### src/rtl/uart_pkg.sv
// Shared types and constants for the UART byte transmitter.
// State encoding, parity modes and frame geometry.
package uart_pkg;

    typedef enum logic [2:0] {
        IDLE,
        START,
        DATA,
        PARITY,
        STOP
    } tx_state_t;

    localparam int PARITY_NONE = 0;
    localparam int PARITY_EVEN = 1;
    localparam int PARITY_ODD  = 2;

    localparam int DATA_BITS = 8;
    localparam int BIT_IDX_W = $clog2(DATA_BITS);

endpackage

### src/rtl/baud_tick_counter.sv
// Bit-period counter; last_tick marks the final cycle of each bit.
// restart forces the count back to zero on state changes and while idle.
module baud_tick_counter #(
    parameter int CLKS_PER_BIT = 434
) (
    input  logic clk,
    input  logic reset,
    input  logic restart,
    output logic last_tick
);

    localparam int W = $clog2(CLKS_PER_BIT);
    localparam logic [W-1:0] LAST = W'(CLKS_PER_BIT - 1);

    logic [W-1:0] cnt;

    always_ff @(posedge clk) begin
        if (reset || restart) begin
            cnt <= '0;
        end else if (cnt == LAST) begin
            cnt <= '0;
        end else begin
            cnt <= cnt + W'(1);
        end
    end

    assign last_tick = (cnt == LAST);

endmodule

### src/rtl/uart_byte_transmitter.sv
// Pops bytes from an upstream FIFO and shifts them out as UART frames:
// start, 8 data bits LSB first, optional parity, one stop bit.
module uart_byte_transmitter #(
    parameter int CLKS_PER_BIT    = 434,
    parameter int PARITY_MODE     = 0,
    parameter int BUF_COUNT_WIDTH = 2
) (
    input  logic                       clk,
    input  logic                       reset,
    input  logic                       tx_enable,
    input  logic [BUF_COUNT_WIDTH-1:0] buf_count,
    input  logic [7:0]                 buf_data,
    output logic                       buf_pop,
    output logic                       tx,
    output logic                       busy,
    output logic                       frame_done
);

    import uart_pkg::*;

    localparam logic HAS_PAR = (PARITY_MODE != PARITY_NONE);
    localparam logic PAR_INV = (PARITY_MODE == PARITY_ODD);
    localparam logic [BIT_IDX_W-1:0] LAST_BIT = BIT_IDX_W'(DATA_BITS - 1);

    tx_state_t state, state_d;

    logic [DATA_BITS-1:0] shift, shift_d;
    logic [BIT_IDX_W-1:0] bit_idx, bit_idx_d;
    logic                 par_bit;
    logic                 tx_d;
    logic                 take;
    logic                 last_tick;
    logic                 restart;

    baud_tick_counter #(
        .CLKS_PER_BIT(CLKS_PER_BIT)
    ) u_baud (
        .clk      (clk),
        .reset    (reset),
        .restart  (restart),
        .last_tick(last_tick)
    );

    // A new byte may be taken from idle or in the final cycle of a stop bit.
    always_comb begin
        take = tx_enable && !reset && (buf_count != '0) &&
               ((state == IDLE) || ((state == STOP) && last_tick));
    end

    always_comb begin
        state_d   = state;
        shift_d   = shift;
        bit_idx_d = bit_idx;
        unique case (state)
            IDLE: begin
                if (take) state_d = START;
            end
            START: begin
                if (last_tick) state_d = DATA;
            end
            DATA: begin
                if (last_tick) begin
                    shift_d   = shift >> 1;
                    bit_idx_d = bit_idx + BIT_IDX_W'(1);
                    if (bit_idx == LAST_BIT) begin
                        state_d   = HAS_PAR ? PARITY : STOP;
                        bit_idx_d = '0;
                    end
                end
            end
            PARITY: begin
                if (last_tick) state_d = STOP;
            end
            STOP: begin
                if (last_tick) state_d = take ? START : IDLE;
            end
            default: state_d = IDLE;
        endcase
        if (take) shift_d = buf_data;
    end

    // tx is registered from the next state so the line moves with the state.
    always_comb begin
        tx_d = 1'b1;
        unique case (state_d)
            IDLE:    tx_d = 1'b1;
            START:   tx_d = 1'b0;
            DATA:    tx_d = shift_d[0];
            PARITY:  tx_d = par_bit;
            STOP:    tx_d = 1'b1;
            default: tx_d = 1'b1;
        endcase
    end

    always_ff @(posedge clk) begin
        if (reset) begin
            state   <= IDLE;
            shift   <= '0;
            bit_idx <= '0;
            par_bit <= 1'b0;
            tx      <= 1'b1;
        end else begin
            state   <= state_d;
            shift   <= shift_d;
            bit_idx <= bit_idx_d;
            tx      <= tx_d;
            if (take) par_bit <= (^buf_data) ^ PAR_INV;
        end
    end

    assign restart    = (state_d != state) || (state == IDLE);
    assign buf_pop    = take;
    assign busy       = (state != IDLE);
    assign frame_done = (state == STOP) && last_tick;

endmodule
### config.mk
export PLATFORM = ihp-sg13g2
export DESIGN_NAME = uart_byte_transmitter
export DESIGN_NICKNAME = d
export VERILOG_FILES = /design/src/rtl/uart_pkg.sv /design/src/rtl/baud_tick_counter.sv /design/src/rtl/uart_byte_transmitter.sv
export SDC_FILE = /design/constraint.sdc
export NUM_CORES = 1
export LEC_CHECK = 0
export CAP_MARGIN = 30
export CORE_MARGIN = 20
export CORE_UTILIZATION = 55
export DETAILED_ROUTE_END_ITERATION = 7
export DONT_BUFFER_PORTS = 1
export HOLD_SLACK_MARGIN = 0.02
export MAX_ROUTING_LAYER = Metal4
export PLACE_DENSITY = 0.85
export SLEW_MARGIN = 20
export SYNTH_ARGS = -nofsm -noshare
export SYNTH_HDL_FRONTEND = slang
export SYNTH_HIERARCHICAL = 1
export SYNTH_SLANG_ARGS = --single-unit
### constraint.sdc
create_clock -name clk -period 1.7 [get_ports clk]
set_clock_uncertainty 0.2 [all_clocks]
set_input_delay 0.255 -clock clk [delete_from_list [all_inputs] [get_ports clk]]
set_output_delay 0.255 -clock clk [all_outputs]
set_load 0.02 [all_outputs]
==> impl_results.md, run 1 <==
* First-pass GRT wire length at 7210 um
* Placed Cells at between 150 and 200
* Worst slew pin tran at between 0.3 and 0.4 ns
* DRT Pass-1 Iters at 4
* CP Class: reg2out
* Final wirelength at about 4700 um
* CTS tree: built
* Vias in the first global route at roughly 1,200
* Max-fanout violation count at 0
* Flop-to-flop setup slack at around 0.090 ns
* Hpwl dp at 3260 um
* Crit end category: output pin
* Crit path to: frame_done
* Area grow syn2layout at 19.1%
* Largest cells by area after synthesis: dfrbpq_1, xnor2_1, nand2_1, a21oi_2, nor2_1
* Seq/Total Area, Yosys at a little under half
* DIE AREA at around 12,000 um2
* Metal3 WL at around 1800 um
* Run status: finished clean
* Synth Register Bits at 25
* Clock tree buffer depth at 2
* Total number of vias at about 1,300
* Reg-to-reg critical path endpoint: u_baud/cnt[1]$_SDFF_PP0_
* Post-Syn Area at 2600 um2
* Number of vias per cell at 6.12
* Gate Count Post-Synth at 154
* Slew Viols, Final at 0
* Worst-path clk slew at approximately 0.07 ns
* Area leader, netlist: dfrbpq_1
* H-tree Lvls at 2
* Largest family of logic cells by synthesized area: simple AND/OR/NAND/NOR gates
* Peak supply drop at between 2 and 3 mV
* Die height at around 110 um
* Fin crit share at between 90 and 100%
* Buffers on Ports at 0
* NumNets Final at between 200 and 250
* Xor/xnor share of the synthesized area at 7.82%
* Worst-Skew Late Latency at between 0.2 and 0.25 ns
* Max Clk Rate at approximately 0.61 GHz
* Routed Antenna Nets at 0
* Commonest non-fill, non-tap cell in the layout: tiehi
* Slew margin rel. at between 80% and 90%
* Post-synthesis compound-gate area fraction at between 10% and 20%
* Min cycle time layout at 1.63 ns
* Max-cap violations at 0
* CTS Sinks at 25
* Syn_area_per_cell at about 17 um2
* CTS buffer count at 5
* WP data required at ~1.2 ns
* TAP cells at 0
* Die outline width at between 100 and 150 um
* # diodes at 0
* Finished Layout Cells at roughly 210
* Worst Path Max Fanout at 5
* LEAKAGE at around 98 nW
* Row cnt at 17
* RSZ-0062 raised after global routing: yes
* Power per cell area at roughly 350 nW/um2
* I/O pin count at 17
* R2R Path Start: u_baud/cnt[7]$_SDFF_PP0_
* Metal2 wire length at 2700 um
* Worst r2r path cells at 10
* Initial Utilization at between 50% and 60%
* Worst hold path type: in2reg
* Synth warn at 4
* Grt ovf at 0
* Final hold violation count at 0
* Drt initial violations at 62
* Share of the synthesized area in the top cell type at about 47%
* Max Used Layer: Metal4
* Drt drc at 0
* DR WL Metal4 at between 200 and 250 um
* Startpoint types: flip-flop
* Core area at between 4000 and 5000 um2
* Fraction of final layout cells with drive strength greater than 1 at 16.0%
* Critical path arrival at 1.18 ns
* Most frequent cells in the layout: tiehi, dfrbpq_1, buf_1, nand2_1, nor2_1
* Wire per inst at between 20 and 25 um
* All-Layer GR Usage at roughly 7.5%
* Setup TNS at 0 ns
* Final Setup Violations at 0
* Initial antenna violation count at 0
* Routability Congestion at 0.600
* Largest net degree at the start of global routing at 18
* Clk root buf: buf_2
* Mux contribution to synthesized area at less than 1%
* Critical path startpoint: u_baud/cnt[7]$_SDFF_PP0_
* Area share of and/or/nand/nor cells after synthesis at a little under a quarter
* Distinct cells, synth at 31
[cell usage after synthesis]
master / number
dfrbpq_1: 25
nand2_1: 14
nor2_1: 12
xnor2_1: 10
a22oi_1: 8
nor3_1: 8
o21ai_1: 8
inv_1: 7
a21oi_1: 6
a21oi_2: 6
nand3_1: 5
a221oi_1: 4
nand2b_1: 4
or2_1: 4
or3_1: 4
xor2_1: 4
buf_8: 3
nand4_1: 3
buf_1: 2
buf_4: 2
nor2b_1: 2
nor4_1: 2
nor4_2: 2
tiehi: 2
a21o_1: 1
and2_1: 1
and4_2: 1
mux2_1: 1
nor2_2: 1
nor3_2: 1
or3_2: 1
[state kept, by name, summed over array words and instances (netlist names)]
signal      count
u_baud/cnt      9
bit_idx         3
tx              1
state           3
shift           8
par_bit         1
[worst min path at each step]
stage                                     start               endpoint  slack [ns]  cells past startpoint
after floorplan             state[2]$_SDFF_PP0_    state[1]$_SDFF_PP0_        0.07                      1
after global placement     par_bit$_SDFFE_PP0P_   par_bit$_SDFFE_PP0P_        0.09                      2
after detailed placement  shift[4]$_SDFFE_PP0P_  shift[4]$_SDFFE_PP0P_        0.09                      2
after CTS                           buf_data[0]    shift[0]$_SDFF_PP0_        0.03                      3
after global routing                buf_data[0]    shift[0]$_SDFF_PP0_        0.05                      3
final                               buf_data[0]    shift[0]$_SDFF_PP0_        0.05                      3
[area by class of cell]
cell class              count  area [um2]
fillers                   193        1290
flip-flops and latches     25        1230
multi-input cells         113        1220
repair buffers             35         354
tie cells                  25         181
clock buffers               5        45.4
inverters                   7        39.9
clock inverters             3        16.3
[per-layer routing]
layer	vias up	track usage, %
Metal1	652	-
Metal3	48	7.53
Metal4	0	0.241
Metal5	-	-
Metal2	603	14.7
[cell families after synthesis]
kind of cell    count (synthesis)
compound gates                 33
other cells                     2
simple gates                   65
flops                          25
buf+inv                        14
mux                             1
xor+xnor                       14
[per-stage QoR]
stage | cell area (um2) | hold slack, ns | utilization, % | power, mW | setup slack, ns
floorplan | 2770 | 0.0687 | - | 0.895 | 0.0745
global placement | 2740 | 0.0886 | 62.5 | 0.898 | 0.110
detailed placement | 2740 | 0.0922 | 62.5 | 0.902 | 0.0211
CTS | 2970 | 0.0332 | 67.9 | 1.09 | 0.00635
global route | 3090 | 0.0476 | 70.6 | 1.12 | -0.0395
finish | 3090 | 0.0540 | 70.6 | 1.10 | 0.0651
[what timing repair did]
action                                  in CTS  in global routing
gates resized for setup                     11                  7
endpoints found under the setup margin       3                 11
gates cloned                                 0                  0
pin swaps                                    2                  2
setup buffers                                5                  8
hold buffers                                 7                  1
endpoints found under the hold margin       16                  1
[critical path: stages (launching register included)]
cell	delay [ns]
dfrbpq_1	0.24
nand2_1	0.09
nor4_2	0.16
and2_2	0.16
inv_2	0.05
buf_8	0.08
nor3_2	0.08
buf_2	0.11
[power by group]
| part | internal [mW] | switching (mW) |
|---|---|---|
| clock | 0.0644 | 0.121 |
| combinational | 0.0397 | 0.0521 |
| sequential | 0.809 | 0.00850 |
| total | 0.913 | 0.182 |
Note: power is estimated with default switching activity, not from simulation.
==> run 2: changes to the inputs <==
--- a/config.mk
+++ b/config.mk
@@ -7,12 +7,12 @@
 export LEC_CHECK = 0
 export CAP_MARGIN = 30
 export CORE_MARGIN = 20
-export CORE_UTILIZATION = 55
+export CORE_UTILIZATION = 47
 export DETAILED_ROUTE_END_ITERATION = 7
 export DONT_BUFFER_PORTS = 1
 export HOLD_SLACK_MARGIN = 0.02
 export MAX_ROUTING_LAYER = Metal4
-export PLACE_DENSITY = 0.85
+export PLACE_DENSITY = 0.75
 export SLEW_MARGIN = 20
 export SYNTH_ARGS = -nofsm -noshare
 export SYNTH_HDL_FRONTEND = slang
==> run 2 against run 1 <==
- sequential cell count unchanged
- first-iteration DRC count fell by 13%
- critical path depth did not move
- highest routed layer unchanged
==> impl_results.md, run 2 (synthesized netlist as in run 1, its figures left out) <==
* Run status: finished clean
* DRT Pass-1 Iters at 4 (unchanged)
* NumNets Final at 215 (-4.4%)
* Commonest non-fill, non-tap cell in the layout: tiehi
* DIE AREA at 13,100 um2 (+11%)
* LEAKAGE at 139 nW (+42%)
* Worst hold path type: in2reg
* WP data required at 1.24 ns (about the same)
* Hpwl dp at 3020 um (-7.2%)
* Min cycle time layout at 1.64 ns (+0.00104 ns)
* Metal2 usage at 11.5% (-3.2 points)
* CTS buffer count at 5 (unchanged)
* H-tree Lvls at 2 (unchanged)
* Number of vias per cell at 5.76 (-5.8%)
* Grt ovf at 0 (unchanged)
* Routed Antenna Nets at 0 (unchanged)
* Final Setup Violations at 0 (unchanged)
* CTS Sinks at 25 (unchanged)
* Gr busiest metal: Metal2
* Die height at 114 um (+5.2%)
* Clk root buf: buf_4
* Peak supply drop at 3.21 mV (+24%)
* Total number of vias at 1,170 (-10%)
* Row cnt at 18 (+1)
* Initial Utilization at 51.7% (-7.7 points)
* Max FFs per register at 9 (unchanged)
* RSZ-0062 raised after global routing: yes
* Wire per inst at 20.3 um (-7.8%)
* Final hold violation count at 0 (unchanged)
* Drt initial violations at 54 (-13%)
* Buffers on Ports at 0 (unchanged)
* Routability Congestion at 0.592 (-1.3%)
* TAP cells at 0 (unchanged)
* Startpoint types: flip-flop
* Drt drc at 0 (unchanged)
* Worst Path Max Fanout at 5 (unchanged)
* Biggest register: u_baud/cnt
* Critical path arrival at 1.18 ns (about the same)
* Fraction of final layout cells with drive strength greater than 1 at 16.3% (+0.29 points)
* All-Layer GR Usage at 6.46% (-1.0 points)
* Worst-path clk slew at 0.05 ns (-0.02 ns)
* Slew margin rel. at 84.0% (-2.6 points)
* Design Area, Final at 3040 um2 (-1.7%)
* Initial antenna violation count at 0 (unchanged)
* CTS tree: built
* Area grow syn2layout at 17.0%
* Max-cap violations at 0 (unchanged)
* Worst slew pin tran at 0.401 ns (+0.0641 ns)
* Metal4 Use GR at 0.261% (+0.020 points)
* Crit end category: output pin
* First-pass GRT wire length at 6600 um (-8.5%)
* Final wirelength at 4120 um (-12%)
* Max-fanout violation count at 0 (unchanged)
* Total chip power at 1.16 mW (+5.6%)
* CP Class: reg2out
* I/O pin count at 17 (unchanged)
* Top Registers: u_baud/cnt: 9 flops, shift: 8 flops
* Vias in the first global route at 1,183 (-4.2%)
* # diodes at 0 (unchanged)
* Die outline width at 114 um (+5.2%)
* Fin crit share at 96.2% (about the same)
* Core area at 5030 um2 (+15%)
* Clock tree buffer depth at 2 (unchanged)
* Worst-Skew Late Latency at 0.20 ns (about the same)
* Most frequent cells in the layout: tiehi, dfrbpq_1, buf_1, nand2_1, nor2_1
* Slew Viols, Final at 0 (unchanged)
* Metal3 usage in global routing at 7.32% (-0.20 points)
* Largest net degree at the start of global routing at 16 (-2)
* Area after DPL at 2780 um2 (+1.5%)
* Power per cell area at 380 nW/um2 (+7.5%)
* Max Clk Rate at 0.611 GHz (about the same)
## run 2: routing by layer
| metal | part of all wire [%] | wire, um |
|---|---|---|
| Metal3 | 42 | 1720 |
| Metal5 | 0 | 0 |
| Metal2 | 54 | 2210 |
| Metal4 | 4.6 | 188 |
## run 2: timing repair
action                     CTS  global route
hold buffers                 2             0
setup endpoints to repair    2            11
gates resized for setup      7             9
hold endpoints to repair    14             0
pin swaps                    1             3
setup buffers                3             3
## run 2: stage by stage
stage | instances | hold slack [ns] | utilization, % | setup WS, ns | TNS (ns)
after floorplan | 177 | 0.0687 | - | 0.0745 | 0
after global placement | 185 | 0.0921 | 55.2 | 0.0755 | 0
after detailed placement | 185 | 0.0935 | 55.2 | 0.0602 | 0
after CTS | 198 | 0.0220 | 58.7 | 0.00983 | 0
after global routing | 203 | 0.0291 | 60.5 | -0.0149 | -0.0323
final | 203 | 0.0254 | 60.5 | 0.0641 | 0
## run 2: power by group
group / switching, mW / total [mW] / internal (mW)
logic: 0.0496 / 0.0912 / 0.0415
registers: 0.00789 / 0.822 / 0.814
clock network: 0.129 / 0.244 / 0.114
## run 2: final timing paths
kind / startpoint / to / slack (ns) / cells after the start
max reg2reg: u_baud/cnt[3]$_SDFF_PP0_ / shift[2]$_SDFFE_PP0P_ / 0.09 / 10
min reg2reg: shift[4]$_SDFFE_PP0P_ / shift[4]$_SDFFE_PP0P_ / 0.11 / 2
min: reset / par_bit$_SDFFE_PP0P_ / 0.03 / 3
max: u_baud/cnt[3]$_SDFF_PP0_ / buf_pop / 0.06 / 7
## run 2: worst max-delay path: stages, from the launching register on
cell and delay [ns]:
dfrbpq_2 0.20, or2_1 0.12, nor4_2 0.15, and2_2 0.15
nor2b_2 0.06, nor4_2 0.13, buf_8 0.12, buf_16 0.07
## run 2: area by class of cell
class | count | area (um2)
clock buffers | 5 | 72.6
flip-flops and latches | 25 | 1230
inverters | 7 | 38.1
tie cells | 25 | 181
multi-input cells | 113 | 1220
clock inverters | 3 | 16.3
repair buffers | 25 | 279
fillers | 270 | 1990
==> run 3: changes to the inputs <==
==> constraint.sdc (replaced) <==
create_clock -name clk -period 1.7 [get_ports clk]
set_clock_uncertainty 0.2 [all_clocks]
set_input_delay 0.17 -clock clk [delete_from_list [all_inputs] [get_ports clk]]
set_output_delay 0.17 -clock clk [all_outputs]
set_load 0.02 [all_outputs]
==> run 3 against run 2 <==
- the flow now finishes with violations (max-fanout violations)
- combinational power increased by 12%
- sequential share of layout area decreased by 1.6 points
- design area increased by 4.2%
- first-iteration DRC count increased by 7.4%
- sequential cell count unchanged
- die area unchanged
- via count increased by 6.2%
- final cell count increased by 3.9%
- core utilization increased by 2.6 points
- count of clock-buffer cells in the layout unchanged
- sequential power about the same
- critical path type is now reg2reg
- critical endpoint is now tx$_SDFF_PP1_
- largest cell class unchanged
==> impl_results.md, run 3 (synthesized netlist as in run 1, its figures left out) <==
* Clk root buf: buf_4
* Max FFs per register at 9 (unchanged)
* Peak supply drop at 3.84 mV (+20%)
* Number of vias per cell at 5.89 (+2.2%)
* NumNets Final at 223 (+3.7%)
* Grt ovf at 0 (unchanged)
* Largest net degree at the start of global routing at 19 (+3)
* CP bufs+invs at 1 (-1)
* H-tree Lvls at 2 (unchanged)
* CP max stage cell: dlygate4sd3_1
* Die height at 114 um (unchanged)
* Hpwl dp at 3240 um (+7.0%)
* Drt initial violations at 58 (+7.4%)
* Commonest non-fill, non-tap cell in the layout: tiehi
* Flop-to-flop setup slack at 0.06 ns (-0.03 ns)
* Max Clk Rate at 0.610 GHz (-0.21%)
* Final WS setup at 0.0607 ns (-0.00340 ns)
* Initial antenna violation count at 0 (unchanged)
* Final wirelength at 4480 um (+8.6%)
* # diodes at 0 (unchanged)
* Row cnt at 18 (unchanged)
* Fin crit share at 96.4% (+0.20 points)
* Core area at 5030 um2 (unchanged)
* Worst-path clk slew at 0.05 ns (about the same)
* Max-cap violations at 0 (unchanged)
* Initial Utilization at 51.7% (unchanged)
* Crit end category: flip-flop
* Critical path arrival at 1.50 ns (+0.32 ns)
* Cell chain of the critical path: or2_1 -> nor4_2 -> and2_2 -> nor2_2 -> and4_2 -> nor2_1 -> dlygate4sd3_1 -> a22oi_1
* DRT Pass-1 Iters at 4 (unchanged)
* Vias in the first global route at 1,181 (-0.17%)
* Routability Congestion at 0.612 (+3.4%)
* Worst Path Max Fanout at 4 (-1)
* Slew margin rel. at 85.4% (+1.3 points)
* Top Registers: u_baud/cnt: 9 flops, shift: 8 flops
* DIE AREA at 13,100 um2 (unchanged)
* Fill count at 262 (-3.0%)
* Slew Viols, Final at 0 (unchanged)
* Max-fanout violation count at 1 (+1)
* TAP cells at 0 (unchanged)
* Biggest register: u_baud/cnt
* Failing checks: max-fanout violations
* Min cycle time layout at 1.64 ns (+0.00340 ns)
* Startpoint types: flip-flop
* Pre-CTS WS at 0.0157 ns (-0.0446 ns)
* Hold slack at 0.0549 ns (+0.0295 ns)
* CTS tree: built
* Total number of vias at 1,243 (+6.2%)
* CTS buffer count at 5 (unchanged)
* First-pass GRT wire length at 6780 um (+2.7%)
* Buffers on Ports at 0 (unchanged)
* LEAKAGE at 131 nW (-5.4%)
* Final hold violation count at 0 (unchanged)
* Most frequent cells in the layout: tiehi, dfrbpq_1, buf_1, nand2_1, dlygate4sd3_1
* Die outline width at 114 um (unchanged)
* I/O pin count at 17 (unchanged)
* Max incr delay on CP at 0.37 ns (+0.17 ns)
* CP Class: reg2reg
* Fraction of final layout cells with drive strength greater than 1 at 16.6% (+0.33 points)
* Power per cell area at 369 nW/um2 (-3.1%)
* Worst slew pin tran at 0.367 ns (-0.0333 ns)
* Final Setup Violations at 0 (unchanged)
* Run status: complete, but fails checks
* Design Area, Final at 3170 um2 (+4.2%)
* Area grow syn2layout at 22.0%
* Drt drc at 0 (unchanged)
* All-Layer GR Usage at 6.58% (+0.12 points)
* WP data required at 1.57 ns (+0.33 ns)
* Routed Antenna Nets at 0 (unchanged)
* Wire per inst at 21.2 um (+4.5%)
* Clock tree buffer depth at 2 (unchanged)
* CTS Sinks at 25 (unchanged)
* Area after DPL at 2790 um2 (+0.26%)
* Family with the most delay on the worst path: simple AND/OR/NAND/NOR gates
* Worst hold path type: in2reg
* Worst-Skew Late Latency at 0.19 ns (about the same)
[run 3: power by group]
group          switching (mW)  total, mW  internal (mW)
logic                  0.0519      0.102         0.0505
registers             0.00827      0.822          0.814
clock network           0.129      0.244          0.114
total                   0.190       1.17          0.979
[run 3: layout make-up]
| cell class | instances | area [um2] | share of cell area, % |
|---|---|---|---|
| clock inverter | 3 | 16.3 | 0.515 |
| multi-input combinational | 113 | 1230 | 38.9 |
| sequential | 25 | 1230 | 38.9 |
| clock buffer | 5 | 72.6 | 2.29 |
| inverter | 7 | 39.9 | 1.26 |
| timing repair buffer | 33 | 394 | 12.4 |
| tie | 25 | 181 | 5.72 |
[run 3: timing repair]
item	4_1_cts	5_1_grt
setup buffers	0	6
hold endpoints to repair	20	18
setup endpoints to repair	2	12
hold buffers	3	9
pin swaps	0	4
resized for setup	2	15
[run 3: per-stage QoR]
step           cells  total power [mW]  utilization (%)  setup TNS, ns
2_1_floorplan    177             0.895                -              0
3_3_place_gp     185             0.903             55.4              0
3_5_place_dp     185             0.906             55.4              0
4_1_cts          196              1.15             58.2              0
5_1_grt          211              1.21             63.0       -0.00376
6_report         211              1.17             63.0              0
[run 3: worst paths after layout]
| check | startpoint | endpoint | cells after the start |
|---|---|---|---|
| worst min-delay path | tx_enable | par_bit$_SDFFE_PP0P_ | 5 |
| worst max register to register | u_baud/cnt[6]$_SDFF_PP0_ | tx$_SDFF_PP1_ | 8 |
| worst max-delay path | u_baud/cnt[6]$_SDFF_PP0_ | tx$_SDFF_PP1_ | 8 |
| worst min register to register | par_bit$_SDFFE_PP0P_ | par_bit$_SDFFE_PP0P_ | 2 |
[run 3: routing by layer]
layer / vias up / global-route usage (%) / part of all wire, % / routed length, um
Metal3: 44 / 7.04 / 40 / 1790
Metal2: 554 / 12.6 / 56 / 2510
Metal5: - / - / 0 / 0
Metal1: 645 / - / - / -
Metal4: 0 / 0 / 4.1 / 182
[run 3: worst reg2reg max path: stages, from the launching register on]
cell           delay [ns]
dfrbpq_2             0.19
or2_1                0.13
nor4_2               0.16
and2_2               0.17
nor2_2               0.06
and4_2               0.11
nor2_1               0.05
dlygate4sd3_1        0.37
a22oi_1              0.07
